==> config.mk <==
export PLATFORM = ihp-sg13g2
export DESIGN_NAME = rw_manager_ac_sequencer
export DESIGN_NICKNAME = d
export VERILOG_FILES = /design/src/rtl/rw_manager_ac_sequencer.sv
export SDC_FILE = /design/constraint.sdc
export NUM_CORES = 1
export LEC_CHECK = 0
export BUFFER_PORTS_ARGS = -buffer_cell sg13g2_buf_2
export CAP_MARGIN = 25
export CORE_MARGIN = 20
export CORE_UTILIZATION = 55
export CTS_BUF_LIST = sg13g2_buf_8
export DETAILED_ROUTE_END_ITERATION = 10
export PLACE_DENSITY_LB_ADDON = 0.2
export SKIP_LAST_GASP = 1
export SYNTH_ARGS = -nofsm -noshare
export SYNTH_HDL_FRONTEND = slang
export SYNTH_SLANG_ARGS = --single-unit
==> constraint.sdc <==
create_clock -name clock -period 3.49 [get_ports clock]
set_clock_uncertainty 0.15 [all_clocks]
set_input_delay 0.1745 -clock clock [delete_from_list [all_inputs] [get_ports clock]]
set_output_delay 0.1745 -clock clock [all_outputs]
set_load 0.05 [all_outputs]
==> src/rtl/rw_manager_ac_sequencer.sv <==
// rtl/rw_manager_ac_sequencer.sv - AC ROM command sequencer with repeat passes and ready/valid output
// Optional build macro: AC_SEQ_NOP_SKIP_EN (zero-valued ROM words are consumed without being presented)
module rw_manager_ac_sequencer #(
    parameter int ADDR_WIDTH  = 6,
    parameter int DATA_WIDTH  = 32,
    parameter int LOOP_WIDTH  = 8,
    parameter int ROM_LATENCY = 2
) (
    input  logic                  clock,
    input  logic                  reset,
    input  logic                  start,
    input  logic [ADDR_WIDTH-1:0] start_addr,
    input  logic [ADDR_WIDTH-1:0] num_words,
    input  logic [LOOP_WIDTH-1:0] loop_count,
    output logic                  busy,
    output logic                  done,
    output logic [ADDR_WIDTH-1:0] rom_rdaddress,
    input  logic [DATA_WIDTH-1:0] rom_q,
    output logic                  cmd_valid,
    input  logic                  cmd_ready,
    output logic [DATA_WIDTH-1:0] cmd_word
);

    typedef enum logic [2:0] {
        S_IDLE,
        S_FETCH,
        S_WAIT,
        S_PRESENT,
        S_FINISH
    } state_t;

    // The address is registered out of FETCH, so the ROM sees it one cycle later;
    // WAIT therefore spans ROM_LATENCY+1 cycles before rom_q is safe to capture.
    localparam logic [2:0] WAIT_LAST = 3'(ROM_LATENCY);

    state_t                state_q, state_d;
    logic [ADDR_WIDTH-1:0] start_q, start_d;
    logic [ADDR_WIDTH-1:0] nw_q, nw_d;
    logic [LOOP_WIDTH-1:0] pass_q, pass_d;
    logic [ADDR_WIDTH-1:0] addr_q, addr_d;
    logic [ADDR_WIDTH-1:0] idx_q, idx_d;
    logic [2:0]            wait_q, wait_d;
    logic [ADDR_WIDTH-1:0] rdaddr_q, rdaddr_d;
    logic [DATA_WIDTH-1:0] word_q, word_d;

    logic                  advance;
    logic [ADDR_WIDTH:0]   idx_inc;
    logic                  more_words;

    assign idx_inc    = {1'b0, idx_q} + {{ADDR_WIDTH{1'b0}}, 1'b1};
    assign more_words = idx_inc < {1'b0, nw_q};

    always_comb begin
        state_d  = state_q;
        start_d  = start_q;
        nw_d     = nw_q;
        pass_d   = pass_q;
        addr_d   = addr_q;
        idx_d    = idx_q;
        wait_d   = wait_q;
        rdaddr_d = rdaddr_q;
        word_d   = word_q;
        advance  = 1'b0;

        case (state_q)
            S_IDLE: begin
                if (start) begin
                    start_d = start_addr;
                    nw_d    = num_words;
                    pass_d  = loop_count;
                    addr_d  = start_addr;
                    idx_d   = '0;
                    state_d = (num_words == '0) ? S_FINISH : S_FETCH;
                end
            end
            S_FETCH: begin
                rdaddr_d = addr_q;
                wait_d   = '0;
                state_d  = S_WAIT;
            end
            S_WAIT: begin
                if (wait_q == WAIT_LAST) begin
                    word_d = rom_q;
`ifdef AC_SEQ_NOP_SKIP_EN
                    if (rom_q == '0) begin
                        advance = 1'b1;
                    end else begin
                        state_d = S_PRESENT;
                    end
`else
                    state_d = S_PRESENT;
`endif
                end else begin
                    wait_d = wait_q + 3'd1;
                end
            end
            S_PRESENT: begin
                if (cmd_ready) begin
                    advance = 1'b1;
                end
            end
            S_FINISH: begin
                state_d = S_IDLE;
            end
            default: begin
                state_d = S_IDLE;
            end
        endcase

        // Step to the next word, restart the pass, or finish.
        if (advance) begin
            if (more_words) begin
                idx_d   = idx_inc[ADDR_WIDTH-1:0];
                addr_d  = addr_q + {{(ADDR_WIDTH-1){1'b0}}, 1'b1};
                state_d = S_FETCH;
            end else if (pass_q != '0) begin
                idx_d   = '0;
                addr_d  = start_q;
                pass_d  = pass_q - {{(LOOP_WIDTH-1){1'b0}}, 1'b1};
                state_d = S_FETCH;
            end else begin
                state_d = S_FINISH;
            end
        end
    end

    always_ff @(posedge clock) begin
        if (reset) begin
            state_q  <= S_IDLE;
            start_q  <= '0;
            nw_q     <= '0;
            pass_q   <= '0;
            addr_q   <= '0;
            idx_q    <= '0;
            wait_q   <= '0;
            rdaddr_q <= '0;
            word_q   <= '0;
        end else begin
            state_q  <= state_d;
            start_q  <= start_d;
            nw_q     <= nw_d;
            pass_q   <= pass_d;
            addr_q   <= addr_d;
            idx_q    <= idx_d;
            wait_q   <= wait_d;
            rdaddr_q <= rdaddr_d;
            word_q   <= word_d;
        end
    end

    assign busy          = (state_q != S_IDLE) && (state_q != S_FINISH);
    assign done          = (state_q == S_FINISH);
    assign cmd_valid     = (state_q == S_PRESENT);
    assign cmd_word      = word_q;
    assign rom_rdaddress = rdaddr_q;

endmodule

==> flow_summary.json, run 1 <==
{
  "clock_latency_ns": 0.23,
  "antenna_found_initial": 0,
  "grt_max_degree": 17,
  "core-area_um2": 13300,
  "synth-seq-cells": 76,
  "placedCellCount": 647,
  "power.leakage_nw": 284,
  "rsz0062_at_grt": "false",
  "numCtsBuffers": 17,
  "p_total_mw": 2.11,
  "drv_cap": 0,
  "io_buffers": 96,
  "cts_num_sinks": 76,
  "drtIter0Drc": 244,
  "nets": 769,
  "syn2layout_area_growth_pct": 29.0,
  "overflow": 0,
  "via_count": 3927,
  "cts-root-buf": "buf_8",
  "final_common_cell": "nand2_1",
  "ir_worst_vdd_mv": 9.23,
  "cts_setup_buffers": 0,
  "start_util": 0.575,
  "critPathCaptureType": "register",
  "slew_viol_final": 0,
  "gp_congestion": 0.496,
  "path_clk_slew_ns": 0.03,
  "status": "finished, violations left",
  "worst_ep_arrival_time_ns": 1.89,
  "ios": 97,
  "ys_warn_count": 1,
  "period_needed_ns": 1.93,
  "synth_flop_cell": "dfrbpq_1",
  "antennaDiodeCount": 0,
  "drtPass1Iterations": 5,
  "layout_common_cells": "nand2_1 (118), buf_2 (96), dfrbpq_1 (76), tiehi (76), a21oi_1 (69)",
  "drive_above_1_share": 0.183,
  "routed_wl_um": 15800,
  "tapCellCount": 0,
  "ys_seq_area_frac": 0.486,
  "fillers": 579,
  "fin_cells": 715,
  "cts_max_level": 4,
  "utilization": 0.741,
  "cts_hold_buf": 47,
  "hold_viol_final": 0,
  "max_slew_margin": 0.737,
  "synth_cell_types": 36,
  "grt_usage": 0.0896,
  "critPathRequiredTime_ns": 3.45,
  "grt_pass1_wl_um": 25200,
  "worst_slew_pin_slew_ns": 0.660,
  "cts_resized": 0,
  "setup_viol": 0,
  "fin_crit_sh": 0.553,
  "routedWlPerCell_um": 22.2,
  "cts_tree": "built",
  "tns_ns": 0,
  "drv_fanout": 1,
  "syn_area_per_cell_um2": 15.8,
  "crit_fanout": 8,
  "max_freq_ghz": 0.518,
  "violations": "max-fanout violations",
  "dp_hpwl_um": 11900,
  "die_x_um": 158,
  "die_area_um2": 25000,
  "netlist_area_um2": 7660,
  "drcViolationCount": 0,
  "timing.hold.ws_ns": 0.0175,
  "die_y_um": 158,
  "grt_pass1_vias": 3930,
  "fin_area_um2": 9890,
  "critPathLaunchType": "register",
  "cts.path.max_buffers": 2,
  "vias_per_cell": 5.49,
  "critPathKind": "register to register",
  "synth_cells": 484,
  "hp-class": "primary input to register",
  "antenna_left": 0,
  "setup_ws_ns": 1.56,
  "pre_cts_ws_ns": 1.55,
  "power_density_nw_per_um2": 214,
  "placed_cell_area_um2": 8700,
  "rows": 30
}
-- report_power, final --
part | switching [mW] | total [mW] | internal [mW]
logic | 0.151 | 0.267 | 0.116
clock network | 0.227 | 0.584 | 0.357
registers | 0.0257 | 1.26 | 1.24
total | 0.404 | 2.11 | 1.71
-- routing by layer --
layer | vias to the layer above | wire [um] | global-route usage | share of wire
Metal1 | 2058 | - | - | -
Metal4 | 4 | 678 | 0.00278 | 0.043
Metal2 | 1740 | 9010 | 0.245 | 0.57
Metal3 | 125 | 6150 | 0.125 | 0.39
Metal5 | - | 4 | 0 | 0.00025
-- logic make-up after synthesis --
logic type	synth area share
buffers and inverters	0.0935
AO/OA/AOI/OAI	0.122
flip-flops	0.486
AND/OR/NAND/NOR	0.269
multiplexers	0.00971
other	0.000947
XOR/XNOR	0.0189
-- cell usage after synthesis, types with 3 or more instances --
| cell | instances | share of area |
|---|---|---|
| buf_1 | 15 | 0.014 |
| xnor2_1 | 8 | 0.015 |
| inv_1 | 19 | 0.013 |
| a21oi_1 | 69 | 0.082 |
| and4_1 | 3 | 0.0057 |
| nand2b_1 | 8 | 0.0095 |
| buf_2 | 7 | 0.0083 |
| nor2_1 | 25 | 0.024 |
| nor2b_1 | 5 | 0.0059 |
| nor4_2 | 6 | 0.017 |
| nor3_2 | 4 | 0.0085 |
| nand3_1 | 13 | 0.015 |
| o21ai_1 | 18 | 0.021 |
| or2_1 | 4 | 0.0047 |
| dfrbpq_1 | 76 | 0.49 |
| mux2_1 | 3 | 0.0071 |
| and3_1 | 4 | 0.0066 |
| buf_8 | 13 | 0.040 |
| buf_4 | 3 | 0.0057 |
| a22oi_1 | 4 | 0.0057 |
| nor3_1 | 15 | 0.018 |
| a221oi_1 | 6 | 0.011 |
| nand2_1 | 118 | 0.11 |
| nor4_1 | 5 | 0.0071 |
| and2_1 | 13 | 0.015 |
| nand2_2 | 3 | 0.0043 |
-- worst max-delay path, stage by stage, from the launching register on --
cell	delay, ns
dfrbpq_1	0.17
buf_1	0.14
nor2_1	0.16
nand2_1	0.15
nor4_2	0.25
buf_1	0.24
nand2_1	0.09
a21oi_1	0.08
dlygate4sd3_1	0.39
-- path summary, 6_finish.rpt --
check,startpoint,end,slack [ns],depth (start not counted)
worst min-delay path,start_addr[4],start_q[4]$_SDFFE_PP0P_,0.02,3
worst max register to register,state_q[2]$_SDFFE_PP0P_,cmd_word[8]$_SDFFE_PP0P_,1.56,8
worst max-delay path,state_q[2]$_SDFFE_PP0P_,cmd_word[8]$_SDFFE_PP0P_,1.56,8
worst min register to register,addr_q[3]$_SDFF_PP0_,rom_rdaddress[3]$_SDFFE_PP0P_,0.15,2
-- flip-flops by register name, summed over array words and instances, names as in the netlist --
register	cells
wait_q	3
pass_q	8
addr_q	6
nw_q	6
cmd_word	32
state_q	3
start_q	6
rom_rdaddress	6
idx_q	6
-- final cells by class --
class	instances	area (um2)	share of cell area
Inverter	19	103	0.0105
Clock buffer	17	401	0.0406
Multi-Input combinational cell	348	3220	0.325
Timing Repair Buffer	175	1870	0.189
Clock inverter	4	21.8	0.00220
Sequential cell	76	3720	0.377
Tie cell	76	552	0.0558
Power figures use the tool's default switching activity.
==> run 2: changes to the inputs <==
==> constraint.sdc (replaced) <==
create_clock -name clock -period 1.79 [get_ports clock]
set_clock_uncertainty 0.15 [all_clocks]
set_input_delay 0.0895 -clock clock [delete_from_list [all_inputs] [get_ports clock]]
set_output_delay 0.0895 -clock clock [all_outputs]
set_load 0.05 [all_outputs]
==> run 2 against run 1 <==
Compared with the run above: the flow still finishes with violations (max-fanout violations); sequential share of layout area down 0.98 points; utilization is 2.0 points higher; clock power up 95%; flip-flop and latch count stayed put; power rose by 97%; via count decreased by 0.31%; count of clock-buffer cells in the layout unchanged; critical path type unchanged; critical endpoint is now pass_q[5]$_SDFF_PP0_; largest power group unchanged.
==> flow_summary.json, run 2 (synthesized netlist as in run 1, its figures left out) <==
{
  "largest_reg_flops": 32,
  "crit_fanout": 8,
  "cts_max_level": 4,
  "grt_pass1_wl_um": 24900,
  "die_area_um2": 25000,
  "path_clk_slew_ns": 0.03,
  "syn2layout_area_growth_pct": 32.5,
  "antennaDiodeCount": 0,
  "crit_buf_inv": 4,
  "tapCellCount": 0,
  "worst_ep_arrival_time_ns": 1.61,
  "final_common_cell": "nand2_1",
  "drtIter0Drc": 164,
  "slowest_stage": "nor4_1",
  "vias_per_cell": 5.33,
  "cts.path.max_buffers": 2,
  "crit_top_cell": "buf_1",
  "path_cells": "buf_1 > nor4_1 > buf_1 > buf_1 > buf_1 > a22oi_1 > a21oi_1",
  "crit_path_start": "state_q[2]$_SDFFE_PP0P_",
  "power.leakage_nw": 271,
  "antenna_left": 0,
  "cts_num_sinks": 76,
  "clock_latency_ns": 0.22,
  "slew_viol_final": 0,
  "endpoint": "pass_q[5]$_SDFF_PP0_",
  "drtPass1Iterations": 4,
  "ios": 97,
  "worstReg2RegEnd": "pass_q[5]$_SDFF_PP0_",
  "cts_tree": "built",
  "layout_common_cells": "nand2_1 (118), buf_2 (103), dfrbpq_1 (76), tiehi (76), a21oi_1 (69)",
  "period_needed_ns": 1.67,
  "grt_pass1_vias": 3978,
  "grt_usage": 0.0872,
  "max_freq_ghz": 0.599,
  "hold_viol_final": 0,
  "critPathRequiredTime_ns": 1.73,
  "gp_congestion": 0.503,
  "via_count": 3915,
  "critPathCaptureType": "register",
  "numCtsBuffers": 17,
  "drcViolationCount": 0,
  "rows": 30,
  "setup_viol": 0,
  "grt_max_degree": 17,
  "overflow": 0,
  "worst_slew_pin_slew_ns": 0.484,
  "hp-class": "register to register",
  "drive_above_1_share": 0.192,
  "cp_top_family": "buffers and inverters",
  "power_density_nw_per_um2": 409,
  "dp_hpwl_um": 12100,
  "drv_fanout": 1,
  "routed_wl_um": 16100,
  "status": "finished, violations left",
  "critPathLaunchType": "register",
  "pre_cts_ws_ns": 0.0865,
  "r2r_start": "state_q[2]$_SDFFE_PP0P_",
  "antenna_found_initial": 0,
  "ir_worst_vdd_mv": 9.79,
  "rsz0062_at_grt": "true",
  "timing.hold.ws_ns": 0.143,
  "violations": "max-fanout violations",
  "core-area_um2": 13300,
  "die_x_um": 158,
  "fin_crit_sh": 0.933,
  "critPathKind": "register to register",
  "setup_ws_ns": 0.120,
  "die_y_um": 158,
  "critical_path_depth": 7,
  "max_slew_margin": 0.807,
  "reg2reg_depth": 7,
  "cts-root-buf": "buf_8",
  "slowest_delay_ns": 0.26,
  "p_total_mw": 4.15,
  "io_buffers": 96,
  "drv_cap": 0,
  "start_util": 0.575,
  "nets": 789,
  "utilization": 0.761,
  "reg2reg_slack_ns": 0.12,
  "routedWlPerCell_um": 21.9
}
run 2: worst min path at each step:
stage                                           end                       from  depth (start not counted)
after floorplan            cmd_word[0]$_SDFFE_PP0P_                   rom_q[0]                          2
after global placement     cmd_word[4]$_SDFFE_PP0P_                   rom_q[4]                          3
after detailed placement  cmd_word[23]$_SDFFE_PP0P_                  rom_q[23]                          3
after CTS                 cmd_word[16]$_SDFFE_PP0P_  cmd_word[16]$_SDFFE_PP0P_                          2
after global routing      cmd_word[16]$_SDFFE_PP0P_  cmd_word[16]$_SDFFE_PP0P_                          2
final                      cmd_word[1]$_SDFFE_PP0P_   cmd_word[1]$_SDFFE_PP0P_                          2
run 2: routing by layer:
metal	up-vias	routed length (um)	share of wire	track usage
Metal1	2097	-	-	-
Metal4	0	427	0.026	0.000371
Metal5	-	0	0	0
Metal2	1735	9340	0.58	0.238
Metal3	83	6360	0.39	0.124
run 2: where the power goes:
part / switching, mW / internal [mW]
sequential: 0.0495 / 2.41
combinational: 0.304 / 0.246
clock: 0.447 / 0.697
total: 0.800 / 3.35
run 2: final cells by class:
cell class                 count  area [um2]
multi-input combinational    348        3220
clock buffer                  17         401
timing repair buffer         195        2130
clock inverter                 4        21.8
tie                           76         552
sequential                    76        3720
inverter                      19         103
fill                         578        3180
run 2: through the flow:
stage,std cells,instance area (um2),TNS [ns]
global route,735,10200,-0.000247
CTS,734,10100,0
finish,735,10200,0
global placement,658,8820,0
floorplan,559,8210,0
detailed placement,658,8820,0
run 2: tightest hold or removal path, delay by kind of cell (launching register included):
family | cells | cell delay, ns
DFF | 1 | 0.17
and+or+nand+nor | 1 | 0.03
AOI/OAI and AO/OA | 1 | 0.05
run 2: what timing repair did:
| action | CTS | global route |
|---|---|---|
| hold endpoints to repair | 58 | 0 |
| setup buffers | 0 | 1 |
| hold buffers | 55 | 0 |
| setup endpoints to repair | 0 | 13 |
| resized for setup | 0 | 4 |
==> run 3: changes to the inputs <==
--- a/config.mk
+++ b/config.mk
@@ -12,6 +12,7 @@
 export CTS_BUF_LIST = sg13g2_buf_8
 export DETAILED_ROUTE_END_ITERATION = 10
 export PLACE_DENSITY_LB_ADDON = 0.2
+export RECOVER_POWER = 50
 export SKIP_LAST_GASP = 1
 export SYNTH_ARGS = -nofsm -noshare
 export SYNTH_HDL_FRONTEND = slang
==> run 3 against run 2 <==
Compared with the run above: the flow still finishes with violations (max-fanout violations); sequential share of layout area up 0.28 points; worst setup slack worse by 0.0079 ns; maximum frequency down 0.47%; combinational power down 0.7%; register-to-register slack about the same; routed wire length about the same; first-iteration DRC count down 7.3%; utilization down 0.59 points; via count down 0.36%; power about the same; count of clock-buffer cells in the layout unchanged; flip-flop and latch count unchanged; largest power group unchanged; highest routed layer unchanged.
==> flow_summary.json, run 3 (synthesized netlist as in run 1, its figures left out) <==
{
  "status": "finished, violations left",
  "violations": "max-fanout violations",
  "switching_share": 0.193,
  "grt_pass1_wl_um": 24900,
  "vias_per_cell": 5.31,
  "setup_viol": 0,
  "min_to": "cmd_word[0]$_SDFFE_PP0P_",
  "wl_metal3_um": 6380,
  "slew_viol_final": 0,
  "multi_input_area_um2": 3220,
  "cts_max_level": 4,
  "hold_viol_final": 0,
  "antenna_found_initial": 0,
  "routed_wl_um": 16100,
  "fin_cells": 735,
  "fin_area_um2": 10100,
  "drv_cap": 0,
  "drv_fanout": 1,
  "power_density_nw_per_um2": 412,
  "fin_crit_sh": 0.938,
  "layout_common_cells": "nand2_1 (118), dfrbpq_1 (76), tiehi (76), buf_1 (76), a21oi_1 (69)",
  "drive_above_1_share": 0.135,
  "die_x_um": 158,
  "rows": 30,
  "fillers": 603,
  "final_common_cell": "nand2_1",
  "grt_pass1_vias": 3978,
  "clock_latency_ns": 0.22,
  "critPathKind": "register to register",
  "p_sw_mw": 0.801,
  "drtIter0Drc": 152,
  "antenna_left": 0,
  "reg2reg_slack_ns": 0.11,
  "area.sequential_um2": 3720,
  "p_total_mw": 4.15,
  "critPathCaptureType": "register",
  "tapCellCount": 0,
  "cts_num_sinks": 76,
  "via_count": 3901,
  "cts.path.max_buffers": 2,
  "grt_usage": 0.0872,
  "power.leakage_nw": 268,
  "start_util": 0.575,
  "largest_reg_flops": 32,
  "die_area_um2": 25000,
  "grt_max_degree": 17,
  "core-area_um2": 13300,
  "ir_worst_vdd_mv": 9.83,
  "rsz0062_at_grt": "true",
  "io_buffers": 96,
  "antennaDiodeCount": 0,
  "crit_fanout": 8,
  "ios": 97,
  "min_from": "cmd_word[0]$_SDFFE_PP0P_",
  "critPathRequiredTime_ns": 1.73,
  "internal_power_mw": 3.35,
  "cts_tree": "built",
  "worstReg2RegEnd": "pass_q[5]$_SDFF_PP0_",
  "path_clk_slew_ns": 0.03,
  "cts-root-buf": "buf_8",
  "p_seq_frac": 0.593,
  "nets": 789,
  "numCtsBuffers": 17,
  "max_freq_ghz": 0.596,
  "p_clk_frac": 0.275,
  "drt-metal2-wl_um": 9490,
  "reg2reg_depth": 7,
  "drcViolationCount": 0,
  "utilization": 0.756,
  "die_y_um": 158,
  "drtPass1Iterations": 4,
  "r2r_start": "state_q[2]$_SDFFE_PP0P_",
  "hp-class": "register to register",
  "max_slew_margin": 0.809,
  "dp_hpwl_um": 12100,
  "period_needed_ns": 1.68,
  "combPwrFrac": 0.132,
  "min_path_cells": 2,
  "syn2layout_area_growth_pct": 31.5,
  "worst_ep_arrival_time_ns": 1.62,
  "gp_congestion": 0.503,
  "timing.hold.ws_ns": 0.142,
  "critPathLaunchType": "register",
  "routedWlPerCell_um": 21.9,
  "worst_slew_pin_slew_ns": 0.479,
  "placed_cell_area_um2": 8820,
  "wl_metal4_um": 255,
  "overflow": 0,
  "placedCellCount": 658
}
## run 3: cell count changes in the layout (fill, tap and decap cells not counted)
cell,delta
nor2_2,-1
nor2_1,+1
buf_2,-41
buf_1,+41
## run 3: worst max-delay path by stage
stage                                  startpoint                   end  slack (ns)  cells after the start
final                     state_q[2]$_SDFFE_PP0P_  pass_q[5]$_SDFF_PP0_        0.11                      7
after global routing          idx_q[3]$_SDFF_PP0_  pass_q[1]$_SDFF_PP0_     -0.0002                      8
after CTS                    nw_q[5]$_SDFFE_PP0P_  addr_q[2]$_SDFF_PP0_        0.07                      8
after detailed placement     nw_q[5]$_SDFFE_PP0P_  addr_q[2]$_SDFF_PP0_        0.09                      8
after global placement       nw_q[5]$_SDFFE_PP0P_  addr_q[2]$_SDFF_PP0_        0.18                      8
after floorplan           state_q[1]$_SDFFE_PP0P_  pass_q[3]$_SDFF_PP0_        0.28                     11
## run 3: final cells by class
class / count / share of cell area
flip-flops and latches: 76 / 0.370
inverters: 19 / 0.0103
repair buffers: 195 / 0.204
clock inverters: 4 / 0.00216
multi-input cells: 348 / 0.319
clock buffers: 17 / 0.0398
tie cells: 76 / 0.0547
## run 3: routing by layer
layer | GRT usage | vias up | share of wire
Metal1 | - | 2097 | -
Metal5 | 0 | - | 0
Metal2 | 0.238 | 1740 | 0.59
Metal3 | 0.124 | 64 | 0.40
Metal4 | 0.000371 | 0 | 0.016
## run 3: metrics by stage
step             TNS, ns  worst slack [ns]
6_report               0             0.112
5_1_grt        -0.000247         -0.000247
4_1_cts                0            0.0681
3_5_place_dp           0            0.0865
3_3_place_gp           0             0.178
2_1_floorplan          0             0.284
## run 3: power groups by stage
stage          Sequential (mW)  Combinational (mW)  Clock [mW]
6_report                  2.46               0.546        1.14
5_1_grt                   2.47               0.600        1.21
4_1_cts                   2.46               0.541        1.16
3_5_place_dp              2.48               0.465           0
3_3_place_gp              2.48               0.452           0
2_1_floorplan             2.47               0.357           0
## run 3: worst max-delay path, stage by stage (launching register included)
cell and delay [ns]:
dfrbpq_1 0.21, buf_1 0.13, nor4_1 0.26, buf_1 0.24, buf_1 0.24, buf_1 0.14
a22oi_1 0.08, a21oi_1 0.09
## run 3: what timing repair did
item                       4_1_cts  5_1_grt
setup endpoints to repair        0       13
hold buffers                    55        0
gates resized for setup          0        4
hold endpoints to repair        58        0
setup buffers                    0        1
